===== src/rtl/mux_read_arbiter_pkg.sv =====
// Shared definitions for the register-file read-path arbiter.
// State encodings, default sizes and a pointer-width helper.
// Optional feature macro used by the arbiter: MUX_ARB_LOCK_EN.
package mux_read_arbiter_pkg;

  typedef enum logic {
    ARB_IDLE = 1'b0,
    ARB_READ = 1'b1
  } arb_state_e;

  localparam int ARB_NUM_REQ_DEF    = 4;
  localparam int ARB_SEL_WIDTH_DEF  = 5;
  localparam int ARB_DATA_WIDTH_DEF = 32;

  // Width of a requester index; at least one bit even for tiny configs.
  function automatic int ptr_width(input int n);
    return (n <= 2) ? 1 : $clog2(n);
  endfunction

endpackage


===== src/rtl/mux_read_arbiter_rr_priority_pick.sv =====
// Round-robin priority pick: first eligible requester after ptr, wrapping.
// Purely combinational, zero latency.
// No flow control; the caller decides when the pick is used.
module rr_priority_pick
  import mux_read_arbiter_pkg::*;
#(
  parameter int NUM_REQ = ARB_NUM_REQ_DEF,
  parameter int PW      = ptr_width(ARB_NUM_REQ_DEF)
) (
  input  logic [NUM_REQ-1:0] elig_i,
  input  logic [PW-1:0]      ptr_i,
  output logic [NUM_REQ-1:0] win_o,
  output logic [PW-1:0]      win_idx_o,
  output logic               win_any_o
);

  // Scan from ptr+1 around to ptr itself; the first set bit wins.
  always_comb begin
    logic [PW-1:0] cand;
    logic          found;
    int            j;
    win_o     = '0;
    win_idx_o = '0;
    found     = 1'b0;
    cand      = '0;
    j         = 0;
    for (int off = 1; off <= NUM_REQ; off++) begin
      j    = (int'(ptr_i) + off) % NUM_REQ;
      cand = PW'(j);
      if (!found && elig_i[cand]) begin
        found       = 1'b1;
        win_o[cand] = 1'b1;
        win_idx_o   = cand;
      end
    end
    win_any_o = found;
  end

endmodule


===== src/rtl/mux_read_arbiter.sv =====
// Round-robin arbiter for one shared 32:1 read mux; optional grant lock under MUX_ARB_LOCK_EN.
// Latency: REQ sampled at edge k -> GNT/MUX_SEL after k -> RDATA/RVALID after k+1.
// Back-to-back reads at one per cycle; losers simply keep REQ high until served.
module mux_read_arbiter
  import mux_read_arbiter_pkg::*;
#(
  parameter int NUM_REQ    = ARB_NUM_REQ_DEF,
  parameter int SEL_WIDTH  = ARB_SEL_WIDTH_DEF,
  parameter int DATA_WIDTH = ARB_DATA_WIDTH_DEF
) (
  input  logic                         CLK,
  input  logic                         RST,
  input  logic [NUM_REQ-1:0]           REQ,
  input  logic [NUM_REQ*SEL_WIDTH-1:0] ADDR,
`ifdef MUX_ARB_LOCK_EN
  input  logic [NUM_REQ-1:0]           LOCK,
`endif
  output logic [SEL_WIDTH-1:0]         MUX_SEL,
  input  logic [DATA_WIDTH-1:0]        MUX_DATA,
  output logic [NUM_REQ-1:0]           GNT,
  output logic [DATA_WIDTH-1:0]        RDATA,
  output logic [NUM_REQ-1:0]           RVALID,
  output logic                         BUSY
);

  localparam int PW = ptr_width(NUM_REQ);

  arb_state_e            state_q, state_d;
  logic [NUM_REQ-1:0]    gnt_q, gnt_d;
  logic [SEL_WIDTH-1:0]  sel_q, sel_d;
  logic [PW-1:0]         ptr_q, ptr_d;
  logic [DATA_WIDTH-1:0] rdata_q, rdata_d;
  logic [NUM_REQ-1:0]    rvalid_q, rvalid_d;

  logic [SEL_WIDTH-1:0]  addr_a [NUM_REQ];
  logic [NUM_REQ-1:0]    elig;
  logic [NUM_REQ-1:0]    win_oh;
  logic [PW-1:0]         win_idx;
  logic                  win_any;
  logic                  lock_hold;

  for (genvar i = 0; i < NUM_REQ; i++) begin : g_addr
    assign addr_a[i] = ADDR[i*SEL_WIDTH +: SEL_WIDTH];
  end

  // The current winner and the one whose data is returning are not eligible again.
  assign elig = REQ & ~gnt_q & ~rvalid_q;

`ifdef MUX_ARB_LOCK_EN
  assign lock_hold = |(REQ & LOCK & gnt_q);
`else
  assign lock_hold = 1'b0;
`endif

  rr_priority_pick #(
    .NUM_REQ (NUM_REQ),
    .PW      (PW)
  ) u_pick (
    .elig_i    (elig),
    .ptr_i     (ptr_q),
    .win_o     (win_oh),
    .win_idx_o (win_idx),
    .win_any_o (win_any)
  );

  // Next state: capture returning data, then grant the next winner or go idle.
  always_comb begin
    state_d  = state_q;
    gnt_d    = gnt_q;
    sel_d    = sel_q;
    ptr_d    = ptr_q;
    rdata_d  = rdata_q;
    rvalid_d = '0;
    case (state_q)
      ARB_IDLE: begin
        if (win_any) begin
          gnt_d   = win_oh;
          sel_d   = addr_a[win_idx];
          ptr_d   = win_idx;
          state_d = ARB_READ;
        end
      end
      ARB_READ: begin
        rdata_d  = MUX_DATA;
        rvalid_d = gnt_q;
        if (lock_hold) begin
          // ptr_q still names the locked winner; reload its address only.
          sel_d = addr_a[ptr_q];
        end else if (win_any) begin
          gnt_d = win_oh;
          sel_d = addr_a[win_idx];
          ptr_d = win_idx;
        end else begin
          gnt_d   = '0;
          state_d = ARB_IDLE;
        end
      end
      default: state_d = ARB_IDLE;
    endcase
  end

  // State registers; reset drops any read in flight.
  always_ff @(posedge CLK or negedge RST) begin
    if (!RST) begin
      state_q  <= ARB_IDLE;
      gnt_q    <= '0;
      sel_q    <= '0;
      ptr_q    <= PW'(NUM_REQ - 1);
      rdata_q  <= '0;
      rvalid_q <= '0;
    end else begin
      state_q  <= state_d;
      gnt_q    <= gnt_d;
      sel_q    <= sel_d;
      ptr_q    <= ptr_d;
      rdata_q  <= rdata_d;
      rvalid_q <= rvalid_d;
    end
  end

  assign MUX_SEL = sel_q;
  assign GNT     = gnt_q;
  assign RDATA   = rdata_q;
  assign RVALID  = rvalid_q;
  assign BUSY    = (state_q == ARB_READ);

endmodule

===== config.mk =====
export PLATFORM = asap7
export DESIGN_NAME = mux_read_arbiter
export DESIGN_NICKNAME = d
export VERILOG_FILES = /design/src/rtl/mux_read_arbiter_pkg.sv /design/src/rtl/mux_read_arbiter_rr_priority_pick.sv /design/src/rtl/mux_read_arbiter.sv
export SDC_FILE = /design/constraint.sdc
export NUM_CORES = 1
export LEC_CHECK = 0
export ABC_AREA = 1
export BUFFER_PORTS_ARGS = -buffer_cell BUFx4_ASAP7_75t_R
export CAP_MARGIN = 10
export CORE_ASPECT_RATIO = 0.8
export CORE_MARGIN = 2.5
export CORE_UTILIZATION = 25
export CORNER = TC
export CTS_CLUSTER_DIAMETER = 10
export CTS_CLUSTER_SIZE = 16
export DETAILED_ROUTE_END_ITERATION = 10
export PLACE_DENSITY = 0.46
export SETUP_SLACK_MARGIN = 15.0
export SLEW_MARGIN = 5
export SYNTH_ARGS = -nofsm -noshare
export SYNTH_HDL_FRONTEND = slang
export SYNTH_SLANG_ARGS = --single-unit

===== constraint.sdc =====
# times in ps, capacitances in fF
create_clock -name CLK -period 380 [get_ports CLK]
set_clock_uncertainty 5 [all_clocks]
set_input_delay 19 -clock CLK [delete_from_list [all_inputs] [get_ports CLK]]
set_output_delay 19 -clock CLK [all_outputs]
set_load 5 [all_outputs]

# Word-level counts from Yosys, hierarchy flattened
# Index checks and enable logic that the tools add are counted.
[classes]
bitwise_logic = 9
eq_ne = 1
mul = 0
magnitude_cmp = 9
n_reduce_logical = 10
n_div = 0
add_sub_neg = 4
n_mux = 38
n_shift = 0
[op_table]
columns = ["operator", "n"]
rows = [
  ["4-bit 2-to-1 mux", 7],
  ["5-bit 2-to-1 mux", 3],
  ["1-bit 2-to-1 mux", 13],
  ["2-bit by 3-bit < comparator with 1-bit output (second input constant)", 4],
  ["4-bit bitwise OR", 3],
  ["5-bit binary-select mux with 2-bit select", 1],
  ["2-bit 2-to-1 mux", 5],
  ["4-bit bitwise AND", 2],
  ["1-bit binary-select mux with 2-bit select", 4],
  ["1-bit demux with 2-bit select", 4],
  ["2-bit by 1-bit >= comparator with 1-bit output (second input constant)", 4],
  ["4-bit NOT", 2],
  ["4-bit one-hot mux with 2 select lines", 1],
  ["1-bit logical AND", 7],
  ["2-bit by 1-bit adder with 2-bit output (second input constant)", 2],
  ["2-bit adder (second input constant)", 2],
  ["3-bit >= comparator (second input constant)", 1],
  ["1-bit logical NOT", 3],
  ["2-bit NOT with 3-bit output", 1],
  ["2-bit by 1-bit inequality test with 1-bit output (second input constant)", 1],
  ["1-bit NOT", 1],
]
[word_totals]
elab_cells = 77
n_memories = 0
mem_bits_ro = 0
ramBits = 0
reg_bits = 48
input_bits = 58
latch_bits = 0
output_inout_bits = 46

# Depth between registers and ports, before layout
# Gate-level depths: netlist of run 1.
[depth]
ltp_word = 20
depth_mapped = 13
mapped_depth_nobuf = 12

# Hierarchy
# Synthesis of run 1 repeated with hierarchy kept, for this count alone.
[unflattened]
hier_cells = 328
area_unflattened_um2 = 43.171
[by_module_without_submodules]
columns = ["module", "seq_area_each_um2", "area_per_inst_um2", "cells_per_inst", "n_inst"]
rows = [
  ["mux_read_arbiter", 18.196, 34.190, 244, 1],
  ["rr_priority_pick", 0.000, 8.981, 84, 1],
]

# Worst setup path after synthesis of run 1
# No wires, ideal clock.
[synth_path]
kind = "register -> register"
from = "register ptr_q[0]"
to = "register sel_q[2] (netlist: MUX_SEL[2])"
setup_time_ps = 24.8
t_arrival_ps = 338.2
stages_incl_launch_ff = 14
slack_ps = 12.0
n_path_buf = 2
synth_period_minus_slack_ps = 368.0
required_ps = 350.2
cell_sequence = "DFFASRHQNx1 -> INVx2 -> BUFx12f -> OAI21x1 -> AOI21x1 -> NOR2x2 -> INVx1 -> OAI21x1 -> NAND2x1 -> OAI21x1 -> BUFx6f -> AOI21x1 -> OAI21x1 -> AOI21x1"
[synth_between]
elab_chain_len = 18
word_cells_on_any_way = 31
classes_between = "add/sub (4); mux (20); bitwise (1); reduce/logical (6)"
[synth_lines]
columns = ["item", "line", "rtl"]
rows = [
  ["start, declared", "mux_read_arbiter.sv:31", "logic [PW-1:0] ptr_q, ptr_d;"],
  ["start signal, assigned", "mux_read_arbiter.sv:108", "ptr_q <= PW'(NUM_REQ - 1);"],
  ["start signal, assigned", "mux_read_arbiter.sv:115", "ptr_q <= ptr_d;"],
  ["2-bit by 1-bit adder with 2-bit output", "mux_read_arbiter_rr_priority_pick.sv:28", "j = (int'(ptr_i) + off) % NUM_REQ;"],
  ["1-bit binary-select mux with 2-bit select", "mux_read_arbiter_rr_priority_pick.sv:30", "if (!found && elig_i[cand]) begin"],
  ["1-bit 2-to-1 mux (implied by the code)", "mux_read_arbiter_rr_priority_pick.sv:30", ""],
  ["1-bit 2-to-1 mux", "mux_read_arbiter_rr_priority_pick.sv:30", ""],
  ["1-bit logical NOT", "mux_read_arbiter_rr_priority_pick.sv:30", ""],
  ["1-bit logical AND", "mux_read_arbiter_rr_priority_pick.sv:30", ""],
  ["1-bit 2-to-1 mux", "mux_read_arbiter_rr_priority_pick.sv:30", ""],
  ["1-bit logical NOT", "mux_read_arbiter_rr_priority_pick.sv:30", ""],
  ["1-bit logical AND", "mux_read_arbiter_rr_priority_pick.sv:30", ""],
  ["1-bit 2-to-1 mux", "mux_read_arbiter_rr_priority_pick.sv:30", ""],
  ["1-bit logical NOT", "mux_read_arbiter_rr_priority_pick.sv:30", ""],
  ["1-bit logical AND", "mux_read_arbiter_rr_priority_pick.sv:30", ""],
  ["2-bit 2-to-1 mux", "mux_read_arbiter_rr_priority_pick.sv:30", ""],
  ["2-bit NOT with 3-bit output (implied by the code)", "mux_read_arbiter.sv:78, mux_read_arbiter.sv:91", ""],
  ["5-bit binary-select mux with 2-bit select", "mux_read_arbiter.sv:78, mux_read_arbiter.sv:91", ""],
  ["5-bit 2-to-1 mux (implied by the code) (2 in a row)", "mux_read_arbiter.sv:78, mux_read_arbiter.sv:91", ""],
  ["5-bit 2-to-1 mux", "mux_read_arbiter.sv:76, mux_read_arbiter.sv:89", ""],
  ["end signal, assigned", "mux_read_arbiter.sv:114", "sel_q <= sel_d;"],
  ["end, declared", "mux_read_arbiter.sv:30", "logic [SEL_WIDTH-1:0] sel_q, sel_d;"],
]
# Parallel ways exist; a longest one is shown, timed or not. The select of a mux whose other input is x is not followed.
# A chain may end at the register's enable or synchronous reset.

# Worst setup path in the final report of run 1
[layout_path]
from = "register ptr_q[0]"
to = "register sel_q[1] (netlist: MUX_SEL[1])"
# The elaborated chain is that of the path after synthesis.

==> results of run 1 <==
## cells by family after synthesis
family,count (synthesis),share of synthesized area [%]
other,1,0.1069
flip-flops,48,44.48
buffers and inverters,85,11.05
AND/OR/NAND/NOR,93,21.63
XOR/XNOR,1,0.4277
AO/OA/AOI/OAI,87,22.31
## power by group
part | internal (W) | switching, W
clock | 0.0000353 | 0.0000528
sequential | 0.000189 | 0.0000272
combinational | 0.000336 | 0.000476
## cells in the mapped netlist
cell type,instances
NAND3x1,1
AOI22x1,1
NOR2x2,4
OR3x1,2
DFFASRHQNx1,48
INVx1,71
OA211x2,1
OR4x1,2
AND2x2,6
BUFx2,7
INVx4,2
OA22x2,1
OAI21x1,15
OAI22x1,1
AND5x1,1
NOR2x1,46
TIEHIx1,1
AO32x1,1
BUFx4f,1
NOR3x2,1
XNOR2x1,1
NAND2x2,2
INVx2,1
BUFx6f,2
OR2x2,1
NAND2x1,20
AOI21x1,29
AND3x1,5
AND4x1,2
AO21x1,38
BUFx12f,1
## per-layer routing
layer	wire length (um)	global-route usage [%]	vias up	share of wire (%)
M7	0	0	-	0
M6	0	0	0	0
M5	94	2.155	0	8.1
M4	124	2.448	64	11
M3	491	7.908	170	42
M2	454	9.283	1878	39
M1	-	-	1441	-
## through the flow
| stage | worst slack, ps | area [um2] | util, % |
|---|---|---|---|
| finish | 17.01 | 64.47 | 40.85 |
| floorplan | 19.84 | 43.00 | - |
| global route | 2.188 | 64.47 | 40.85 |
| detailed placement | 14.24 | 55.81 | 35.37 |
| CTS | 15.08 | 63.74 | 40.39 |
| global placement | 19.16 | 55.81 | 35.37 |
## registers in the layout (all words and copies together) (netlist names)
name / cells
MUX_SEL: 5
BUSY: 1
GNT: 4
RDATA: 32
RVALID: 4
ptr_q: 2
## layout make-up
type                            instances  area [um2]
Clock buffer                            6      0.6853
Fill cell                             844       93.34
Timing Repair Buffer                  217       19.39
Clock inverter                          2      0.1750
Sequential cell                        48       18.20
Tap cell                               82       2.391
Inverter                               74       3.383
Multi-Input combinational cell        181       18.15
Tie cell                               48       2.100
## worst min path at each step
stage	start	to	slack, ps	depth (start not counted)
after floorplan	RST	ptr_q[0]	-13	0
after global placement	RST	RDATA[26]	43	1
after detailed placement	RST	RDATA[26]	41	1
after CTS	ADDR[12]	MUX_SEL[2]	7	6
after global routing	MUX_DATA[13]	RDATA[13]	6	4
final	ADDR[12]	MUX_SEL[2]	9	6
## critical path, stage by stage, from the launching register on
cell	delay (ps)
DFFASRHQNx1	81
INVx2	31
OAI21x1	26
AOI21x1	22
NOR2x2	24
INVx2	16
OAI21x1	19
NAND2x1	21
INVx1	13
AOI21x1	36
NAND2x1	14
AO21x1	25
NAND2x1	10
## timing repair
| action | CTS | global route |
|---|---|---|
| hold buffers | 93 | 0 |
| hold endpoints to repair | 85 | 0 |
| pin swaps | 1 | 2 |
| cloned | 0 | 1 |
| endpoints found under the setup margin | 3 | 5 |
| gates resized for setup | 1 | 2 |
| setup buffers | 3 | 6 |
==> key figures, run 1 <==
Setup path
  • Critical Path Fanout Max: 6
  • Crit. Startpoint: ptr_q[0]
  • Reg-to-reg startpoint: ptr_q[0]
  • Critical Path RT: 419 ps
  • CP Capture Point: MUX_SEL[1]
  • Worst reg2reg endpoint: MUX_SEL[1]
  • Critical path class: flip-flop to flip-flop
  • Crit start category: flip-flop
  • R2R depth: 12
  • Worst Setup End Kind: flip-flop
  • Flop2flop setup slack: 17 ps
  • Critical path arrival: 402 ps

Yosys
  • Synth area leaders: DFFASRHQNx1 44%, NOR2x1 9.8%, AOI21x1 8.3%, AO21x1 8.1%, INVx1 7.6%
  • Yosys top cell area share: 44.48%
  • Ys Warns: 1
  • Sequential fraction of the synthesis area: 44.48%
  • Count of different cell masters after synthesis: 31
  • Yosys reg bits: 48
  • Post-Syn Instances: 315
  • Cell taking the most area after synthesis: DFFASRHQNx1
  • Post-synthesis area per instance: 0.1299 um2
  • Synth Cell Area: 40.91 um2

Timing
  • Final Hold Viols: 0
  • Total Neg Setup Slack: 0 ps
  • Final worst path period need: 363.0 ps
  • RSZ-0062 raised after global routing: true
  • Peak Freq: 2.755 GHz
  • Hold WS: 8.589 ps
  • Setup Viol. Count Final: 0
  • Worst-margin pin slew: 214.6 ps
  • Fin crit share: 95.52%
  • Relative slew slack: 32.95%
  • Fin. max-slew vios: 0

Cells and area
  • Commonest cells after routing, fill and taps aside: 108 x BUFx4, 93 x BUFx2, 68 x INVx1, 48 x DFFASRHQNx1, 48 x TIEHIx1
  • Share of cells above drive strength 1: 42.88%
  • Most common cell after layout, fill and taps aside: BUFx4
  • Nets@finish: 633
  • Layout Cells excl Fill: 658
  • Area growth syn-to-layout: 57.59%
  • Antenna cells: 0

Clock tree
  • CTS sink count: 48
  • CTS Buffer Depth: 2
  • Htree depth: 2
  • Clock Pin Slew Worst Setup and Hold Paths: 29 ps
  • TritonCTS clock tree: done
  • Worst-skew pair later-pin latency: 59 ps
  • TritonCTS Buffers: 5
  • Root Driver: BUFx4

Power and ir drop
  • Total Power: 0.001116 W
  • Pwr Density: 17310 nW/um2
  • Static Leak: 47.47 nW
  • Max IR drop VDD: 5.525 mV

Min path
  • Worst hold path type: primary input to flip-flop

Run status
  • Status: finished, final reports clean

Die
  • Num ports: 104
  • Rows: 41
  • Die area: 317.4 um2
  • Core area: 157.8 um2
  • Die Wd: 19.30 um
  • Die Span Y: 16.44 um
  • Initial core utilization: 25.92%

Route
  • Routed WL: 1164 um
  • Vias: 3553
  • Detailed Route Iter0 Violations: 111
  • Avg WL per Cell: 1.769 um
  • Vias per cell: 5.400
  • Drc violations: 0
  • DRT Pass-1 Iters: 4
  • Routed Antenna Nets: 0

Run
  • Maxcap violations: 0

Placement
  • Final Wtd Congestion: 0.5193
  • Number of port buffers: 103
  • Dpl cells: 547
  • HPWL Detailed: 899.5 um

GRT
  • Largest net degree at the start of global routing: 47
  • Gr usage total: 4.409%
  • Grt total ovfl: 0
  • First-pass GRT wire length: 1758 um
  • Number of global-route vias before repair: 3340
No activity file was read; power rests on OpenSTA's default activity.
==> run 2, diff against run 1 <==
- PLACE_DENSITY: 0.46 -> default
- PLACE_DENSITY_LB_ADDON: default -> 0.3
==> run 2 against run 1 <==
Against the previous run:
- largest power group unchanged
- fmax grew 0.88%
- critical path type unchanged
- worst setup slack better by 3.2 ps
- sequential cell count did not move
- sequential share of layout area decreased by 0.16 points
- sequential power is essentially flat
- design area up 0.57%
- clock power fell by 0.9%
==> key figures, run 2 (synthesized netlist as in run 1, its figures left out) <==
Setup path
  • Crit-path cells: INVx2, BUFx3, OAI21x1, AOI21x1, NOR2x2, OAI21x1, BUFx3, OAI21x1, BUFx6f, AOI21x1, OAI21x1, AOI21x1
  • Crit-path max cell delay: 80 ps (about the same)
  • Worst path slowest cell: DFFASRHQNx1
  • CP Depth: 12 (unchanged)
  • Worst Setup End Kind: flip-flop
  • CP Buf/Inv Count: 4 (+1)
  • CP Capture Point: MUX_SEL[3]
  • Critical path class: flip-flop to flip-flop
  • Reg-to-reg startpoint: ptr_q[0]
  • Critical path arrival: 401 ps (about the same)
  • Crit. Startpoint: ptr_q[0]
  • R2R depth: 12 (unchanged)
  • Critical Path Fanout Max: 15 (+9)
  • Flop2flop setup slack: 20 ps (+3 ps)
  • Crit start category: flip-flop
  • Worst reg2reg endpoint: MUX_SEL[3]
  • Most frequent CP cell: OAI21x1
  • Cell family with most CP delay: compound AO/OA/AOI/OAI gates
  • Critical Path RT: 421 ps (+2 ps)

Route
  • Wl on M2: 433 um (-4.6%)
  • Max layer used: M5
  • Avg WL per Cell: 1.728 um (-2.3%)
  • Vias: 3512 (-1.2%)
  • Vias per cell: 5.313 (-1.6%)
  • Drc violations: 0 (unchanged)
  • Detailed Route Iter0 Violations: 43 (-61%)
  • DRT Pass-1 Iters: 3 (-1)
  • DR WL M4: 129 um (+4.0%)
  • Routed Antenna Nets: 0 (unchanged)
  • Routed WL: 1142 um (-1.9%)
  • M3 routed WL: 481 um (-2.0%)

Clock tree
  • Root Driver: BUFx4
  • Worst-skew pair later-pin latency: 60 ps (about the same)
  • CTS Buffer Depth: 2 (unchanged)
  • Clock Pin Slew Worst Setup and Hold Paths: 29 ps (about the same)
  • Htree depth: 2 (unchanged)
  • CTS sink count: 48 (unchanged)
  • TritonCTS clock tree: done
  • TritonCTS Buffers: 5 (unchanged)

Cells and area
  • Antenna cells: 0 (unchanged)
  • Layout Cells excl Fill: 661 (+0.46%)
  • Most common cell after layout, fill and taps aside: BUFx4
  • Largest register FFs: 32 (unchanged)
  • Nets@finish: 636 (+0.47%)
  • Commonest cells after routing, fill and taps aside: 108 x BUFx4, 93 x BUFx2, 68 x INVx1, 48 x DFFASRHQNx1, 48 x TIEHIx1
  • Share of cells above drive strength 1: 43.18% (+0.30 points)
  • Area growth syn-to-layout: 58.48%
  • FILL cells: 764 (-9.5%)

Power and ir drop
  • Static Leak: 48.34 nW (+1.8%)
  • Max IR drop VDD: 5.455 mV (-1.3%)
  • Pwr Density: 17310 nW/um2 (about the same)
  • Total Power: 0.001122 W (+0.55%)

Min path
  • Hold path cells: 5 (-1)
  • Hold Crit Start: ADDR[16]
  • Worst hold path type: primary input to flip-flop

Timing
  • Relative slew slack: 30.17% (-2.8 points)
  • Final worst path period need: 359.8 ps (-3.153 ps)
  • PnR worst setup slack: 20.16 ps (+3.152 ps)
  • RSZ-0062 raised after global routing: true
  • Total Neg Setup Slack: 0 ps (unchanged)
  • Worst-margin pin slew: 223.5 ps (+8.890 ps)
  • Setup Viol. Count Final: 0 (unchanged)
  • Hold WS: 7.491 ps (-1.098 ps)
  • Fin crit share: 94.69% (-0.83 points)
  • Peak Freq: 2.779 GHz (+0.88%)
  • Final Hold Viols: 0 (unchanged)
  • Fin. max-slew vios: 0 (unchanged)

Die
  • Core area: 157.8 um2 (unchanged)
  • Rows: 41 (unchanged)
  • Num ports: 104 (unchanged)
  • Initial core utilization: 25.92% (unchanged)
  • Die Wd: 19.30 um (unchanged)
  • Die Span Y: 16.44 um (unchanged)
  • Die area: 317.4 um2 (unchanged)

GRT
  • Number of global-route vias before repair: 3423 (+2.5%)
  • Largest net degree at the start of global routing: 55 (+17%)
  • Grt total ovfl: 0 (unchanged)
  • First-pass GRT wire length: 1757 um (about the same)
  • Gr usage total: 4.357% (-0.051 points)

Run
  • Maxcap violations: 0 (unchanged)

Placement
  • Number of port buffers: 103 (unchanged)
  • Worst slack, placed: 14.85 ps (+0.6092 ps)
  • Final Wtd Congestion: 0.5301 (+2.1%)
  • HPWL Detailed: 874.7 um (-2.8%)
  • Dpl cells: 546 (-0.18%)

Run status
  • Status: finished, final reports clean
[run 2: cell types whose count changed in the layout (fill, tap and decap cells not counted), sizes merged]
cell  before  now
BUF      223  226
[run 2: worst min path at each step]
stage	end	slack [ps]
after CTS	MUX_SEL[2]	8
final	MUX_SEL[1]	7
after detailed placement	RVALID[3]	43
after global placement	RVALID[3]	43
after floorplan	ptr_q[0]	-13
after global routing	MUX_SEL[1]	6
[run 2: final cells by class]
cell class / instances / area [um2] / share of cell area [%]
tie cells: 48 / 2.100 / 3.238
clock buffers: 6 / 0.6853 / 1.057
well taps: 82 / 2.391 / 3.688
repair buffers: 220 / 19.74 / 30.45
inverters: 74 / 3.397 / 5.239
flip-flops and latches: 48 / 18.20 / 28.06
clock inverters: 2 / 0.1750 / 0.2698
multi-input cells: 181 / 18.15 / 28.00
[run 2: power breakdown]
group	leakage, nW	switching [W]	internal [W]
Clock	1.04	0.0000517	0.0000355
Combinational	38.8	0.000478	0.000342
Sequential	8.47	0.0000261	0.000189
[run 2: routing by layer]
| metal | up-vias | track usage (%) |
|---|---|---|
| M1 | 1447 | - |
| M2 | 1828 | 8.836 |
| M3 | 179 | 7.870 |
| M4 | 58 | 2.584 |
| M5 | 0 | 2.270 |
| M6 | 0 | 0 |
| M7 | - | 0 |
[run 2: repair_timing]
| item | 4_1_cts | 5_1_grt |
|---|---|---|
| gates resized for setup | 1 | 2 |
| setup buffers | 0 | 14 |
| endpoints found under the hold margin | 85 | 0 |
| pin swaps | 0 | 10 |
| endpoints found under the setup margin | 1 | 8 |
| hold buffers | 93 | 0 |
| cloned | 0 | 0 |
[run 2: metrics by stage]
step                      cell area, um2  utilization [%]
after floorplan                    43.00                -
after global placement             55.78            35.35
after detailed placement           55.78            35.35
after CTS                          63.45            40.21
after global routing               64.84            41.08
final                              64.84            41.08
[run 2: worst min-delay path, cell delays in order]
cell	delay [ps]
BUFx2	15
BUFx4	24
NAND2x1	9
AO21x1	17
NAND2x1	7
==> run 3, diff against run 2 <==
- clock period: 380 -> 290 ps (I/O delays scaled with it)
==> run 3 against run 2 <==
Against the previous run:
- the flow now finishes with violations (setup timing)
- clock power increased by 14%
- core utilization increased by 1.6 points
- global-route usage up 0.25 points
- cell count is 3.8% higher
- via count is 4.0% higher
- sequential power up 30%
- wire length up 5.1%
- largest power group unchanged
- highest routed layer unchanged
==> key figures, run 3 (synthesized netlist as in run 1, its figures left out) <==
Run status
  • Status: finished, violations left
  • Failing checks: setup timing

GRT
  • Largest net degree at the start of global routing: 47 (-15%)
  • First-pass GRT wire length: 1851 um (+5.4%)
  • Grt total ovfl: 0 (unchanged)
  • Gr usage total: 4.609% (+0.25 points)
  • Number of global-route vias before repair: 3639 (+6.3%)

Route
  • Avg WL per Cell: 1.749 um (+1.2%)
  • Drc violations: 0 (unchanged)
  • Vias: 3654 (+4.0%)
  • Detailed Route Iter0 Violations: 81 (+88%)
  • Routed WL: 1200 um (+5.1%)
  • DRT Pass-1 Iters: 3 (unchanged)
  • Routed Antenna Nets: 0 (unchanged)
  • Vias per cell: 5.327 (+0.25%)

Setup path
  • Worst Setup End Kind: flip-flop
  • Critical path class: flip-flop to flip-flop
  • CP Buf/Inv Count: 4 (unchanged)
  • Crit start category: flip-flop
  • Cell family with most CP delay: compound AO/OA/AOI/OAI gates
  • Flop2flop setup slack: -71 ps (-91 ps)
  • Crit-path max cell delay: 75 ps (-5 ps)
  • Worst path slowest cell: DFFASRHQNx1
  • Critical Path Fanout Max: 7 (-8)
  • Critical path arrival: 400 ps (about the same)
  • Critical Path RT: 330 ps (-91 ps)
  • Reg-to-reg startpoint: ptr_q[0]
  • Crit. Startpoint: ptr_q[0]
  • Crit-path cells: BUFx6f, XNOR2x1, INVx4, AOI21x1, NOR2x2, INVx2, OAI21x1, NAND2x1, OAI21x1, BUFx6f, AOI21x1, OAI21x1, AOI21x1

Min path
  • Hold Crit Start: ADDR[16]
  • Worst hold path type: primary input to flip-flop

Clock tree
  • TritonCTS Buffers: 5 (unchanged)
  • TritonCTS clock tree: done
  • CTS Buffer Depth: 2 (unchanged)
  • Clock Pin Slew Worst Setup and Hold Paths: 27 ps (-2 ps)
  • Htree depth: 2 (unchanged)
  • CTS sink count: 48 (unchanged)
  • Worst-skew pair later-pin latency: 59 ps (about the same)
  • Root Driver: BUFx4

Placement
  • Final Wtd Congestion: 0.5146 (-2.9%)
  • HPWL Detailed: 924.8 um (+5.7%)
  • Number of port buffers: 103 (unchanged)
  • Dpl cells: 577 (+5.7%)

Timing
  • Final Hold Viols: 0 (unchanged)
  • Final worst path period need: 360.7 ps (+0.8617 ps)
  • RSZ-0062 raised after global routing: true
  • PnR worst setup slack: -70.70 ps (-90.86 ps)
  • Hold WS: 5.170 ps (-2.321 ps)
  • Fin. max-slew vios: 0 (unchanged)
  • Fin crit share: 124.4% (+30 points)
  • Relative slew slack: 29.33% (-0.84 points)
  • Peak Freq: 2.772 GHz (-0.24%)
  • Worst-margin pin slew: 226.1 ps (+2.687 ps)
  • Setup Viol. Count Final: 11 (+11)
  • Total Neg Setup Slack: -636.7 ps (-636.7 ps)

Cells and area
  • Commonest cells after routing, fill and taps aside: 107 x BUFx4, 93 x BUFx2, 64 x INVx1, 48 x DFFASRHQNx1, 48 x TIEHIx1
  • Area growth syn-to-layout: 64.83%
  • Largest register FFs: 32 (unchanged)
  • Most common cell after layout, fill and taps aside: BUFx4
  • Nets@finish: 662 (+4.1%)
  • Layout Cells excl Fill: 686 (+3.8%)
  • Share of cells above drive strength 1: 46.52% (+3.3 points)
  • FILL cells: 807 (+5.6%)
  • Final core utilization: 42.73% (+1.6 points)
  • Area taken by flip-flops and latches: 18.20 um2 (unchanged)
  • Antenna cells: 0 (unchanged)
  • Multi-input logic area: 18.27 um2 (+0.64%)

Die
  • Initial core utilization: 25.92% (unchanged)
  • Die area: 317.4 um2 (unchanged)
  • Num ports: 104 (unchanged)
  • Core area: 157.8 um2 (unchanged)
  • Die Span Y: 16.44 um (unchanged)
  • Die Wd: 19.30 um (unchanged)
  • Rows: 41 (unchanged)

Power and ir drop
  • Pwr Density: 23990 nW/um2 (+39%)
  • Max IR drop VDD: 9.720 mV (+78%)
  • Static Leak: 52.18 nW (+7.9%)
  • Total Power: 0.001618 W (+44%)

Run
  • Maxcap violations: 0 (unchanged)
run 3: cell count changes in the layout (fill, tap and decap cells not counted):
cell | before | now
BUFx4f | 0 | 1
INVx6 | 0 | 1
BUFx10 | 1 | 0
INVx5 | 1 | 0
INVx1 | 68 | 64
NAND2x2 | 2 | 4
BUFx3 | 19 | 39
BUFx6f | 4 | 11
INVx2 | 3 | 7
BUFx4 | 108 | 107
BUFx8 | 1 | 0
NAND2x1 | 20 | 18
run 3: power breakdown:
group          internal (W)  switching [W]
Sequential         0.000248      0.0000315
Clock             0.0000344      0.0000648
Combinational      0.000566       0.000674
Total              0.000848       0.000770
run 3: tightest hold or removal path: stages:
cell and delay (ps):
BUFx2 15, BUFx4 24, NAND2x1 9, AO21x1 17
NAND2x1 7
run 3: final timing paths:
path                              end  depth (start not counted)
max reg2reg                MUX_SEL[3]                         13
max in group asynchronous  MUX_SEL[2]                          5
min                        MUX_SEL[1]                          5
min in group asynchronous    ptr_q[0]                          5
max                        MUX_SEL[3]                         13
min reg2reg                MUX_SEL[4]                          3
run 3: final cells by class:
cell class                      count  area share, %
Timing Repair Buffer              246          33.10
Multi-Input combinational cell    181          27.09
Sequential cell                    48          26.98
Inverter                           74          5.189
Tap cell                           82          3.546
Tie cell                           48          3.114
Clock buffer                        5         0.7568
Clock inverter                      2         0.2162
run 3: through the flow:
| step | instance area [um2] | worst slack [ps] |
|---|---|---|
| final | 67.43 | -70.70 |
| after global routing | 67.43 | -82.14 |
| after CTS | 67.13 | -68.62 |
| after detailed placement | 58.83 | -70.73 |
| after global placement | 58.83 | -60.79 |
| after floorplan | 43.04 | -68.76 |
run 3: layer usage:
layer	share of wire, %	wire length (um)	track usage (%)
M5	7.2	87	2.065
M2	37	443	9.131
M6	0	0	0
M4	12	141	2.659
M3	44	528	8.822
M7	0	0	0
run 3: timing repair:
item / CTS / global route
setup buffers: 6 / 2
gates cloned: 1 / 0
hold buffers: 93 / 0
hold endpoints to repair: 85 / 0
setup endpoints to repair: 12 / 13
gates resized for setup: 9 / 2
pin swaps: 6 / 4
